[config.mk]
export PLATFORM = ihp-sg13g2
export DESIGN_NAME = serial_fsub_flat
export DESIGN_NICKNAME = d
export VERILOG_FILES = /design/src/rtl/serial_fsub_if.sv /design/src/rtl/serial_fsub.sv /design/src/flat_wrapper.sv
export SDC_FILE = /design/constraint.sdc
export NUM_CORES = 1
export LEC_CHECK = 0
export ABC_AREA = 0
export BUFFER_PORTS_ARGS = -buffer_cell sg13g2_buf_2
export CAP_MARGIN = 20
export CELL_PAD_IN_SITES_DETAIL_PLACEMENT = 1
export CELL_PAD_IN_SITES_GLOBAL_PLACEMENT = 1
export CORE_MARGIN = 20
export CORE_UTILIZATION = 35
export CTS_BUF_LIST = sg13g2_buf_4 sg13g2_buf_8
export CTS_CLUSTER_SIZE = 7
export DETAILED_ROUTE_END_ITERATION = 12
export GPL_ROUTABILITY_DRIVEN = 1
export GPL_TIMING_DRIVEN = 0
export PLACE_DENSITY_LB_ADDON = 0.1
export SETUP_SLACK_MARGIN = 0.2
export SLEW_MARGIN = 30
export SYNTH_ARGS = -nofsm -noshare
export SYNTH_HDL_FRONTEND = slang
export SYNTH_SLANG_ARGS = --single-unit
[constraint.sdc]
create_clock -name clk -period 1 [get_ports clk]
set_input_delay 0.05 -clock clk [delete_from_list [all_inputs] [get_ports clk]]
set_output_delay 0.05 -clock clk [all_outputs]
set_load 0.1 [all_outputs]
[src/rtl/serial_fsub_if.sv]
// serial_fsub_if: start/busy/done handshake, operands and result of the serial subtractor
interface serial_fsub_if #(parameter int W = 8);
    logic         start;
    logic [W-1:0] a;
    logic [W-1:0] b;
    logic         bin;
    logic         busy;
    logic         done;
    logic [W-1:0] diff;
    logic         bout;
    modport master (output start, a, b, bin, input busy, done, diff, bout);
    modport slave  (input start, a, b, bin, output busy, done, diff, bout);
endinterface

[src/rtl/serial_fsub.sv]
// serial_fsub: bit-serial a - b - bin built on one full-subtractor cell, LSB first
module serial_fsub #(
    parameter int W = 8
) (
    input logic          clk,
    input logic          rst,
    serial_fsub_if.slave bus
);
    localparam int CW = $clog2(W) + 1;
    typedef enum logic [1:0] {IDLE, RUN, DONE} state_t;
    state_t        state_q, state_d;
    logic [W-1:0]  sa_q, sa_d, sb_q, sb_d, diff_q, diff_d;
    logic [CW-1:0] cnt_q, cnt_d;
    logic          bw_q, bw_d, bout_q, bout_d;
    logic          ai, bi, d, bw_n;
    assign ai   = sa_q[0];
    assign bi   = sb_q[0];
    assign d    = ai ^ bi ^ bw_q;
    assign bw_n = (~ai & bi) | (~ai & bw_q) | (bi & bw_q);
    always_comb begin
        state_d = state_q;
        sa_d    = sa_q;
        sb_d    = sb_q;
        diff_d  = diff_q;
        cnt_d   = cnt_q;
        bw_d    = bw_q;
        bout_d  = bout_q;
        if (state_q == RUN) begin
            sa_d   = sa_q >> 1;
            sb_d   = sb_q >> 1;
            diff_d = {d, diff_q[W-1:1]};
            bw_d   = bw_n;
            cnt_d  = cnt_q + CW'(1);
            if (cnt_q == CW'(W - 1)) begin
                state_d = DONE;
                bout_d  = bw_n;
            end
        end else if (bus.start) begin
            sa_d    = bus.a;
            sb_d    = bus.b;
            bw_d    = bus.bin;
            cnt_d   = '0;
            state_d = RUN;
        end else begin
            state_d = IDLE;
        end
    end
    always_ff @(posedge clk) begin
        if (rst) begin
            state_q <= IDLE;
            sa_q    <= '0;
            sb_q    <= '0;
            diff_q  <= '0;
            cnt_q   <= '0;
            bw_q    <= 1'b0;
            bout_q  <= 1'b0;
        end else begin
            state_q <= state_d;
            sa_q    <= sa_d;
            sb_q    <= sb_d;
            diff_q  <= diff_d;
            cnt_q   <= cnt_d;
            bw_q    <= bw_d;
            bout_q  <= bout_d;
        end
    end
    assign bus.busy = (state_q == RUN);
    assign bus.done = (state_q == DONE);
    assign bus.diff = diff_q;
    assign bus.bout = bout_q;
endmodule
[src/flat_wrapper.sv]
// flat-port wrapper written by rule: the top's interface ports become plain ports
module serial_fsub_flat 
#(
    parameter int W = 8
)
  (clk, rst, bus_start, bus_a, bus_b, bus_bin, bus_busy, bus_done, bus_diff, bus_bout);
  serial_fsub_if #(.W(W)) bus_i ();
  input logic clk;
  input logic rst;
  input wire logic [$bits(bus_i.start)-1:0] bus_start;
  input wire logic [$bits(bus_i.a)-1:0] bus_a;
  input wire logic [$bits(bus_i.b)-1:0] bus_b;
  input wire logic [$bits(bus_i.bin)-1:0] bus_bin;
  output wire logic [$bits(bus_i.busy)-1:0] bus_busy;
  output wire logic [$bits(bus_i.done)-1:0] bus_done;
  output wire logic [$bits(bus_i.diff)-1:0] bus_diff;
  output wire logic [$bits(bus_i.bout)-1:0] bus_bout;
  assign bus_i.start = bus_start;
  assign bus_i.a = bus_a;
  assign bus_i.b = bus_b;
  assign bus_i.bin = bus_bin;
  assign bus_busy = bus_i.busy;
  assign bus_done = bus_i.done;
  assign bus_diff = bus_i.diff;
  assign bus_bout = bus_i.bout;
  serial_fsub #(.W(W)) u_core (.clk(clk), .rst(rst), .bus(bus_i));
endmodule
==> results of run 1 <==
[repair_timing]
| action | 4_1_cts | 5_1_grt |
|---|---|---|
| endpoints found under the setup margin | 33 | 34 |
| setup buffers | 14 | 3 |
| gates resized for setup | 55 | 16 |
| pin swaps | 9 | 7 |
[layout make-up]
cell class / instances / share of cell area (%)
buffer: 12 / 5.042
clock buffer: 9 / 3.000
inverter: 2 / 0.5417
multi-input combinational: 118 / 32.17
sequential: 32 / 36.00
tie: 32 / 5.333
timing repair buffer: 57 / 17.92
[worst paths after layout]
path | start | end | slack (ns) | depth (start not counted)
worst min register to register | u_core.bus.diff[0]$_SDFFE_PP0P_ | u_core.bus.diff[0]$_SDFFE_PP0P_ | 0.30 | 2
worst min-delay path | bus_b[7] | u_core.sb_q[7]$_SDFFE_PP0P_ | 0.04 | 3
worst max register to register | u_core.state_q[1]$_SDFFE_PP0P_ | u_core.cnt_q[0]$_SDFFE_PP0P_ | -0.009 | 10
worst max-delay path | u_core.state_q[1]$_SDFFE_PP0P_ | u_core.cnt_q[0]$_SDFFE_PP0P_ | -0.009 | 10
[kinds of logic (layout without fill, tap and decap cells)]
| logic type | count (synthesis) | count (layout) | synth area share [%] |
|---|---|---|---|
| AO/OA/AOI/OAI | 21 | 21 | 6.563 |
| XOR/XNOR | 2 | 2 | 0.9547 |
| buffers and inverters | 14 | 80 | 6.802 |
| flip-flops | 32 | 32 | 51.55 |
| multiplexers | 14 | 14 | 8.353 |
| other | 1 | 32 | 0.2387 |
| AND/OR/NAND/NOR | 81 | 81 | 25.54 |
[synthesized netlist by cell type]
| cell type | n | area, um2 |
|---|---|---|
| o21ai_1 | 3 | 27.22 |
| nand2b_2 | 1 | 14.52 |
| nor3_1 | 3 | 27.22 |
| buf_1 | 3 | 21.77 |
| nand2_1 | 16 | 116.1 |
| nand3_1 | 1 | 9.072 |
| and2_1 | 2 | 18.14 |
| nand2b_1 | 1 | 9.072 |
| a221oi_1 | 1 | 14.52 |
| nor2_1 | 32 | 232.2 |
| buf_8 | 3 | 70.76 |
| nor2b_1 | 6 | 54.43 |
| tiehi | 1 | 7.258 |
| a21o_1 | 1 | 12.70 |
| inv_8 | 1 | 18.14 |
| a21oi_1 | 16 | 145.2 |
| nand4_1 | 1 | 10.89 |
| buf_16 | 1 | 45.36 |
| mux2_1 | 14 | 254.0 |
| nor3_2 | 16 | 261.3 |
| xnor2_1 | 2 | 29.03 |
| dfrbpq_1 | 32 | 1568 |
| nand3b_1 | 1 | 12.70 |
| nor2_2 | 1 | 10.89 |
| inv_1 | 1 | 5.443 |
| buf_2 | 5 | 45.36 |
[through the flow]
step           hold slack, ns  setup TNS [ns]  instances
2_1_floorplan          0.1694               0        196
3_3_place_gp           0.2386               0        225
3_5_place_dp           0.2521          -10.07        236
4_1_cts               0.02539        -0.03300        259
5_1_grt               0.02567         -0.7131        262
6_report              0.03797        -0.02491        262
[flip-flops by register name (all words and copies together) (netlist names)]
signal and cells:
u_core.bus.bout 1, u_core.bus.diff 8, u_core.bw_q 1, u_core.cnt_q 4, u_core.sa_q 8, u_core.sb_q 8, u_core.state_q 2
[routing by layer]
layer,track usage (%),part of all wire [%],up-vias
Metal4,0,0.27,0
Metal3,7.374,40,4
Metal5,0,0,-
Metal2,13.76,59,558
Metal1,-,-,743
[where the power goes]
group,total [uW],internal [uW],switching (uW)
sequential,1830,1810,27.6
combinational,450,242,208
clock,630,328,301
[worst register-to-register path, stage delays in order, from the launching register on]
cell and delay, ns:
dfrbpq_1 0.18, nand2b_2 0.09, buf_8 0.07, buf_16 0.07, inv_8 0.03, buf_8 0.07
buf_8 0.07, nor2_2 0.10, buf_2 0.11, a21oi_2 0.05, nor2_1 0.06
==> results by group, run 1 <==
Place
  – Post-DP Area: 3612 um2
  – DP Worst Slack: -0.5040 ns
  – Port Buffers: 29
  – Final HPWL DP: 4.459 mm
  – RePlAce Congestion: 0.4910

Setup path
  – Crit end category: flop
  – CP bufs+invs: 6
  – Critical-path cell list: nand2b_2, buf_8, buf_16, inv_8, buf_8, buf_8, nor2_2, buf_2, a21oi_2, nor2_1
  – Most used cell, CP: buf_8
  – Largest stage delay, worst path: 0.18 ns
  – CP Data Required Time: 1.10 ns
  – Critical path class: reg2reg
  – Slowest cell on the critical path: dfrbpq_1
  – Cell family with most CP delay: buffers and inverters
  – Crit path DAT: 1.11 ns
  – CP Max Fanout: 5
  – CP startpoint kind: flop

Routing
  – Metal4 Routed Length: 17 um
  – Metal3 WL: 2.501 mm
  – Final WL: 6.210 mm
  – Vias per cell: 4.981
  – Final ANT Viol Nets: 0
  – Via count: 1305
  – DRC Markers: 0
  – DR pass1 iterations: 4
  – Drt wl/cell: 23.70 um
  – DRT Metal2 WL: 3.692 mm
  – Drt initial violations: 49

Timing
  – Final worst setup slack: -0.008726 ns
  – Fmax: 0.9913 GHz
  – Worst-Margin Slew: 0.2615 ns
  – Layout Skew: 0.004242 ns
  – Max-fanout violation count: 0
  – Slew HR: 89.57%
  – Final hold violation count: 0
  – Final setup vio count: 5
  – Post-route minimum period: 1.009 ns
  – Max Slew Vio Count: 0
  – Final worst path period share: 100.9%
  – RSZ-0062 raised after global routing: true

Die
  – Die H: 133.2 um
  – Tap cell count: 0
  – Starting density of the core: 37.76%
  – # IOs: 31
  – Area of the core: 8054 um2
  – Die Span X: 133.2 um
  – Die area: 17740 um2
  – Site Rows: 23

Finish
  – Nets: 284
  – Number of diodes: 0
  – Multi-input gate area: 1401 um2
  – Design Area, Final: 4355 um2
  – Commonest cells after routing, fill and taps aside: 34 x buf_2, 32 x dfrbpq_1, 32 x tiehi
  – FF+latch area: 1568 um2
  – Share of cells above drive strength 1: 43.13%
  – Most common library cell in the layout ignoring fill and taps: buf_2
  – Fillers: 531
  – Finished Core Util: 54.07%
  – Area delta synth->final: 43.20%

Clock network
  – Clock Pin Slew Worst Setup and Hold Paths: 0.04 ns
  – Hold-fix buffers, CTS: 0
  – Clock latency at the later pin of the worst-skew pair: 0.22 ns
  – CTS H-tree depth: 3
  – Num Clock Sinks: 32
  – CTS Buffer Depth: 2
  – CTS tree: done
  – Cts bufs inserted: 9
  – CTS root buf: buf_4

Pwr
  – Power Dens Cells: 669.2 nW/um2
  – Static leakage: 0.2389 uW
  – Peak VDD IR: 0.007526 V
  – Power consumption: 2914 uW

Global route
  – First-pass GRT wire length: 9.705 mm
  – Initial antenna violation count: 0
  – Global Route Usage Sum: 5.081%
  – Largest net degree at the start of global routing: 9
  – Vias in the first global route: 1465
  – Grt total ovfl: 0

Synth
  – Synthesized cell area: 3041 um2
  – Mean Syn Cell Area: 18.43 um2
  – Seq/Total Area, Yosys: 51.55%
  – Post-synthesis cell count: 165
  – Seq cells post-synth: 32
  – Cell variety after synth: 26
  – Syn. warnings: 1

Hold path
  – Min-Delay Path Class: in2reg

Status
  – Status: finished with violations
  – Failing checks: negative setup slack

Job
  – Max cap viols: 0
Power figures use the tool's default switching activity.
==> run 2, diff against run 1 <==
==> constraint.sdc (replaced) <==
create_clock -name clk -period 1.2 [get_ports clk]
set_input_delay 0.06 -clock clk [delete_from_list [all_inputs] [get_ports clk]]
set_output_delay 0.06 -clock clk [all_outputs]
set_load 0.1 [all_outputs]
==> run 2 against run 1 <==
Against the previous run:
- the flow now finishes without violations
- critical endpoint is now bus_busy
- cell area shrank 6.4%
- non-clock buffer count down 5
- clock power down 17%
- clock skew fell by 0.00081 ns
- combinational power decreased by 28%
- cell count is 1.9% lower
- sequential share of layout area rose by 2.5 points
- wire length fell by 4.4%
- flip-flop and latch count did not move
- register-to-register slack improved by 0.18 ns
- hold slack improved by 0.0067 ns
- core utilization fell by 3.4 points
==> results by group, run 2 (synthesis results as in run 1) <==
Routing
  – Metal3 WL: 2.443 mm
  – Drt wl/cell: 23.10 um
  – Via count: 1307
  – DR pass1 iterations: 4
  – Drt initial violations: 23
  – Final ANT Viol Nets: 0
  – Highest routed metal layer: Metal4
  – DRC Markers: 0
  – Final WL: 5.936 mm
  – Vias per cell: 5.086
  – DRT Metal2 WL: 3.435 mm
  – Metal4 Routed Length: 57 um

Setup path
  – CP Max Fanout: 6
  – Critical-path cell list: nand2b_2, buf_8, buf_16, inv_8, buf_16, buf_16, buf_16, buf_16
  – CP startpoint kind: flop
  – CP Data Required Time: 1.14 ns
  – FF-to-FF Start: u_core.state_q[1]$_SDFFE_PP0P_
  – Crit path DAT: 0.97 ns
  – Critical path depth: 8
  – CP bufs+invs: 7
  – Largest stage delay, worst path: 0.18 ns
  – R2R depth: 10
  – Cell family with most CP delay: buffers and inverters
  – CP startpoint: u_core.state_q[1]$_SDFFE_PP0P_
  – Slowest cell on the critical path: dfrbpq_1
  – Crit end category: output pin
  – Most used cell, CP: buf_16
  – Critical path class: reg2out

Global route
  – Initial antenna violation count: 0
  – Grt total ovfl: 0
  – First-pass GRT wire length: 9.266 mm
  – Vias in the first global route: 1457
  – Global Route Usage Sum: 4.891%
  – Largest net degree at the start of global routing: 9

Timing
  – Max Slew Vio Count: 0
  – Final worst path period share: 85.88%
  – Min Hold Slack: 0.04463 ns
  – RSZ-0062 raised after global routing: true
  – Post-route minimum period: 1.031 ns
  – Final hold violation count: 0
  – Slew HR: 90.16%
  – Max-fanout violation count: 0
  – Layout Skew: 0.003434 ns
  – Final setup vio count: 0
  – Worst-Margin Slew: 0.2468 ns
  – Fmax: 0.9704 GHz

Clock network
  – Hold-fix buffers, CTS: 0
  – Num Clock Sinks: 32
  – CTS Buffer Depth: 2
  – CTS root buf: buf_4
  – Clock Pin Slew Worst Setup and Hold Paths: 0.04 ns
  – Clock latency at the later pin of the worst-skew pair: 0.22 ns
  – Cts bufs inserted: 9
  – CTS tree: done
  – CTS H-tree depth: 3

Die
  – # IOs: 31
  – Die Span X: 133.2 um
  – Area of the core: 8054 um2
  – Starting density of the core: 37.76%
  – Die area: 17740 um2
  – Die H: 133.2 um
  – Tap cell count: 0
  – Site Rows: 23

Hold path
  – Min-delay src: bus_a[7]
  – Min-Delay Path Class: in2reg
  – Hold-critical path depth: 3

Place
  – Final HPWL DP: 4.577 mm
  – RePlAce Congestion: 0.4896
  – Port Buffers: 29

Finish
  – Share of cells above drive strength 1: 33.07%
  – Finished Core Util: 50.62%
  – Commonest cells after routing, fill and taps aside: 37 x buf_2, 32 x dfrbpq_1, 32 x tiehi
  – Multi-input gate area: 1314 um2
  – FF+latch area: 1568 um2
  – Most common library cell in the layout ignoring fill and taps: buf_2
  – Fillers: 560
  – Area delta synth->final: 34.07%
  – Number of diodes: 0
  – Nets: 279

Job
  – Max cap viols: 0

Pwr
  – Peak VDD IR: 0.005023 V
  – Power Dens Cells: 581.6 nW/um2
  – Static leakage: 0.2474 uW

Status
  – Status: complete, no violations
run 2: tightest hold or removal path, stage by stage:
cell and delay (ns):
buf_2 0.06, a21oi_1 0.08, nor3_2 0.03
run 2: final timing paths:
check	end	slack [ns]
max reg2reg	u_core.sb_q[3]$_SDFFE_PP0P_	0.17
min	u_core.sa_q[7]$_SDFFE_PP0P_	0.04
min reg2reg	u_core.bus.diff[4]$_SDFFE_PP0P_	0.30
max	bus_busy	0.17
run 2: timing repair:
action,4_1_cts,5_1_grt
resized for setup,20,14
endpoints found under the setup margin,32,29
pin swaps,2,9
setup buffers,10,2
run 2: area by class of cell:
type	instances	area share (%)
Inverter	2	0.5785
Sequential cell	32	38.45
Timing Repair Buffer	52	14.82
Tie cell	32	5.696
Buffer	12	5.029
Multi-Input combinational cell	118	32.22
Clock buffer	9	3.204
run 2: metal layers:
layer / vias up / global-route usage, %
Metal5: - / 0
Metal4: 0 / 0
Metal3: 12 / 7.374
Metal2: 563 / 12.88
Metal1: 732 / -
run 2: power breakdown:
part	switching [uW]	internal, uW
Sequential	21.1	1510
Combinational	160	165
Clock	246	274
Total	427	1940
run 2: per-stage QoR:
stage                     std cells  power, uW  area, um2  TNS, ns  setup WS, ns
after global routing            257       2468       4077        0        0.1148
after floorplan                 196       1729       3266        0        0.3332
after CTS                       255       2372       3975        0        0.1572
after global placement          225       1785       3529        0        0.3742
final                           257       2371       4077        0        0.1695
after detailed placement        236       1804       3609   -5.037       -0.3087
==> run 3, diff against run 2 <==
==> constraint.sdc (replaced) <==
create_clock -name clk -period 1.1 [get_ports clk]
set_input_delay 0.055 -clock clk [delete_from_list [all_inputs] [get_ports clk]]
set_output_delay 0.055 -clock clk [all_outputs]
set_load 0.1 [all_outputs]
==> run 3 against run 2 <==
Against the previous run:
- total power grew 13%
- cell area grew 10%
- clock power grew 9.8%
- non-clock buffer count grew 4
- cell count grew 1.6%
- setup slack lost 0.12 ns
- first-iteration DRC count grew 70%
- sequential power grew 9%
- register-to-register slack lost 0.12 ns
- die area is the same
- flip-flop and latch count is the same
- critical endpoint is now u_core.bus.bout$_SDFFE_PP0P_
- highest routed layer unchanged
==> results by group, run 3 (synthesis results as in run 1) <==
Pwr
  – Combinational Power Share: 16.4%
  – Peak VDD IR: 0.005887 V
  – Clock Power Share: 21.3%
  – Power consumption: 2677 uW
  – Static leakage: 0.2335 uW
  – Internal Power: 2187 uW
  – Switching power: 490.3 uW
  – Switching Share: 18.31%
  – Sequential share of power: 62.3%
  – Power Dens Cells: 596.4 nW/um2

Routing
  – Final ANT Viol Nets: 0
  – Drt initial violations: 39
  – Via count: 1329
  – Drt wl/cell: 23.89 um
  – DR pass1 iterations: 4
  – Vias per cell: 5.092
  – DRC Markers: 0
  – Final WL: 6.234 mm

Place
  – Post-DP Area: 3609 um2
  – Port Buffers: 29
  – Final HPWL DP: 4.577 mm
  – RePlAce Congestion: 0.4896

Die
  – Tap cell count: 0
  – Site Rows: 23
  – Die Span X: 133.2 um
  – Starting density of the core: 37.76%
  – Die area: 17740 um2
  – Die H: 133.2 um
  – Area of the core: 8054 um2
  – # IOs: 31

Timing
  – Max-fanout violation count: 0
  – Layout Skew: 0.005347 ns
  – Final hold violation count: 0
  – Min Hold Slack: 0.03519 ns
  – Slew HR: 89.73%
  – Fmax: 0.9515 GHz
  – Final setup vio count: 0
  – Max Slew Vio Count: 0
  – Worst-Margin Slew: 0.2574 ns
  – Final worst path period share: 95.54%
  – RSZ-0062 raised after global routing: true
  – Post-route minimum period: 1.051 ns

Clock network
  – CTS root buf: buf_4
  – Cts bufs inserted: 9
  – Clock latency at the later pin of the worst-skew pair: 0.22 ns
  – CTS Buffer Depth: 2
  – CTS H-tree depth: 3
  – Num Clock Sinks: 32
  – CTS tree: done
  – Hold-fix buffers, CTS: 0
  – Clock Pin Slew Worst Setup and Hold Paths: 0.04 ns

Finish
  – Number of diodes: 0
  – Commonest cells after routing, fill and taps aside: 33 x buf_2, 32 x dfrbpq_1, 32 x tiehi
  – Design Area, Final: 4489 um2
  – Share of cells above drive strength 1: 43.68%
  – Fillers: 522
  – Most common library cell in the layout ignoring fill and taps: buf_2
  – Nets: 283
  – Finished Core Util: 55.73%
  – Area delta synth->final: 47.61%

Setup path
  – Crit end category: flop
  – Most used cell, CP: buf_16
  – FF-to-FF End: u_core.bus.bout$_SDFFE_PP0P_
  – CP startpoint kind: flop
  – CP bufs+invs: 4
  – CP Data Required Time: 1.21 ns
  – Crit path DAT: 1.16 ns
  – R2R Setup Slk: 0.05 ns
  – Critical-path cell list: nand2b_2, buf_8, buf_16, buf_16, buf_16, nor3_2, and2_1, nor3_2
  – Cell family with most CP delay: simple AND/OR/NAND/NOR gates
  – Slowest cell on the critical path: dfrbpq_1
  – R2R depth: 8
  – Critical path class: reg2reg
  – CP Max Fanout: 5
  – Largest stage delay, worst path: 0.18 ns
  – FF-to-FF Start: u_core.state_q[1]$_SDFFE_PP0P_

Global route
  – Vias in the first global route: 1506
  – Global Route Usage Sum: 5.104%
  – Grt total ovfl: 0
  – Initial antenna violation count: 0
  – First-pass GRT wire length: 9.727 mm
  – Largest net degree at the start of global routing: 9

Hold path
  – Min-Delay Path Class: in2reg
  – Hold EP: u_core.sb_q[6]$_SDFFE_PP0P_
  – Hold-critical path depth: 2
  – Min-delay src: rst

Job
  – Max cap viols: 0

Status
  – Status: complete, no violations
==> run 3: changes by cell type in the layout (fill, tap and decap cells not counted), sizes merged <==
cell	delta
buf	+4
==> run 3: power by group through the flow <==
stage	clock network [uW]	registers, uW	logic, uW
floorplan	0	1690	194
global placement	0	1680	267
detailed placement	0	1680	285
CTS	588	1670	395
global route	640	1670	475
finish	571	1670	440
==> run 3: timing repair <==
item,in CTS,in global routing
gates resized for setup,53,28
setup buffers,13,3
endpoints found under the setup margin,33,34
pin swaps,9,11
==> run 3: worst max path at each step <==
stage | endpoint | from | slack (ns) | cells past startpoint
after detailed placement | u_core.sb_q[3]$_SDFFE_PP0P_ | u_core.state_q[1]$_SDFFE_PP0P_ | -0.41 | 10
after global routing | u_core.bus.bout$_SDFFE_PP0P_ | u_core.state_q[1]$_SDFFE_PP0P_ | 0.008 | 8
after CTS | bus_busy | u_core.state_q[1]$_SDFFE_PP0P_ | 0.06 | 8
final | u_core.bus.bout$_SDFFE_PP0P_ | u_core.state_q[1]$_SDFFE_PP0P_ | 0.05 | 8
after floorplan | bus_done | u_core.state_q[1]$_SDFFE_PP0P_ | 0.24 | 1
after global placement | bus_busy | u_core.state_q[1]$_SDFFE_PP0P_ | 0.28 | 6
==> run 3: metal layers <==
metal,wire length [um],track usage [%],vias up
Metal5,0,0,-
Metal4,35,0,0
Metal3,2516,7.655,8
Metal2,3682,13.49,579
Metal1,-,-,742
==> run 3: stage by stage <==
step | instances | setup TNS (ns) | setup slack [ns]
after floorplan | 196 | 0 | 0.2382
after CTS | 258 | 0 | 0.06240
after global routing | 261 | 0 | 0.007629
final | 261 | 0 | 0.04906
after global placement | 225 | 0 | 0.2792
after detailed placement | 236 | -7.593 | -0.4087
==> run 3: layout make-up <==
cell class                      instances  area [um2]  area share, %
Buffer                                 12       241.3          5.376
Clock buffer                            9       130.6          2.910
Inverter                                2       23.59         0.5255
Multi-Input combinational cell        118        1404          31.29
Sequential cell                        32        1568          34.92
Tie cell                               32       232.2          5.174
Timing Repair Buffer                   56       889.1          19.81
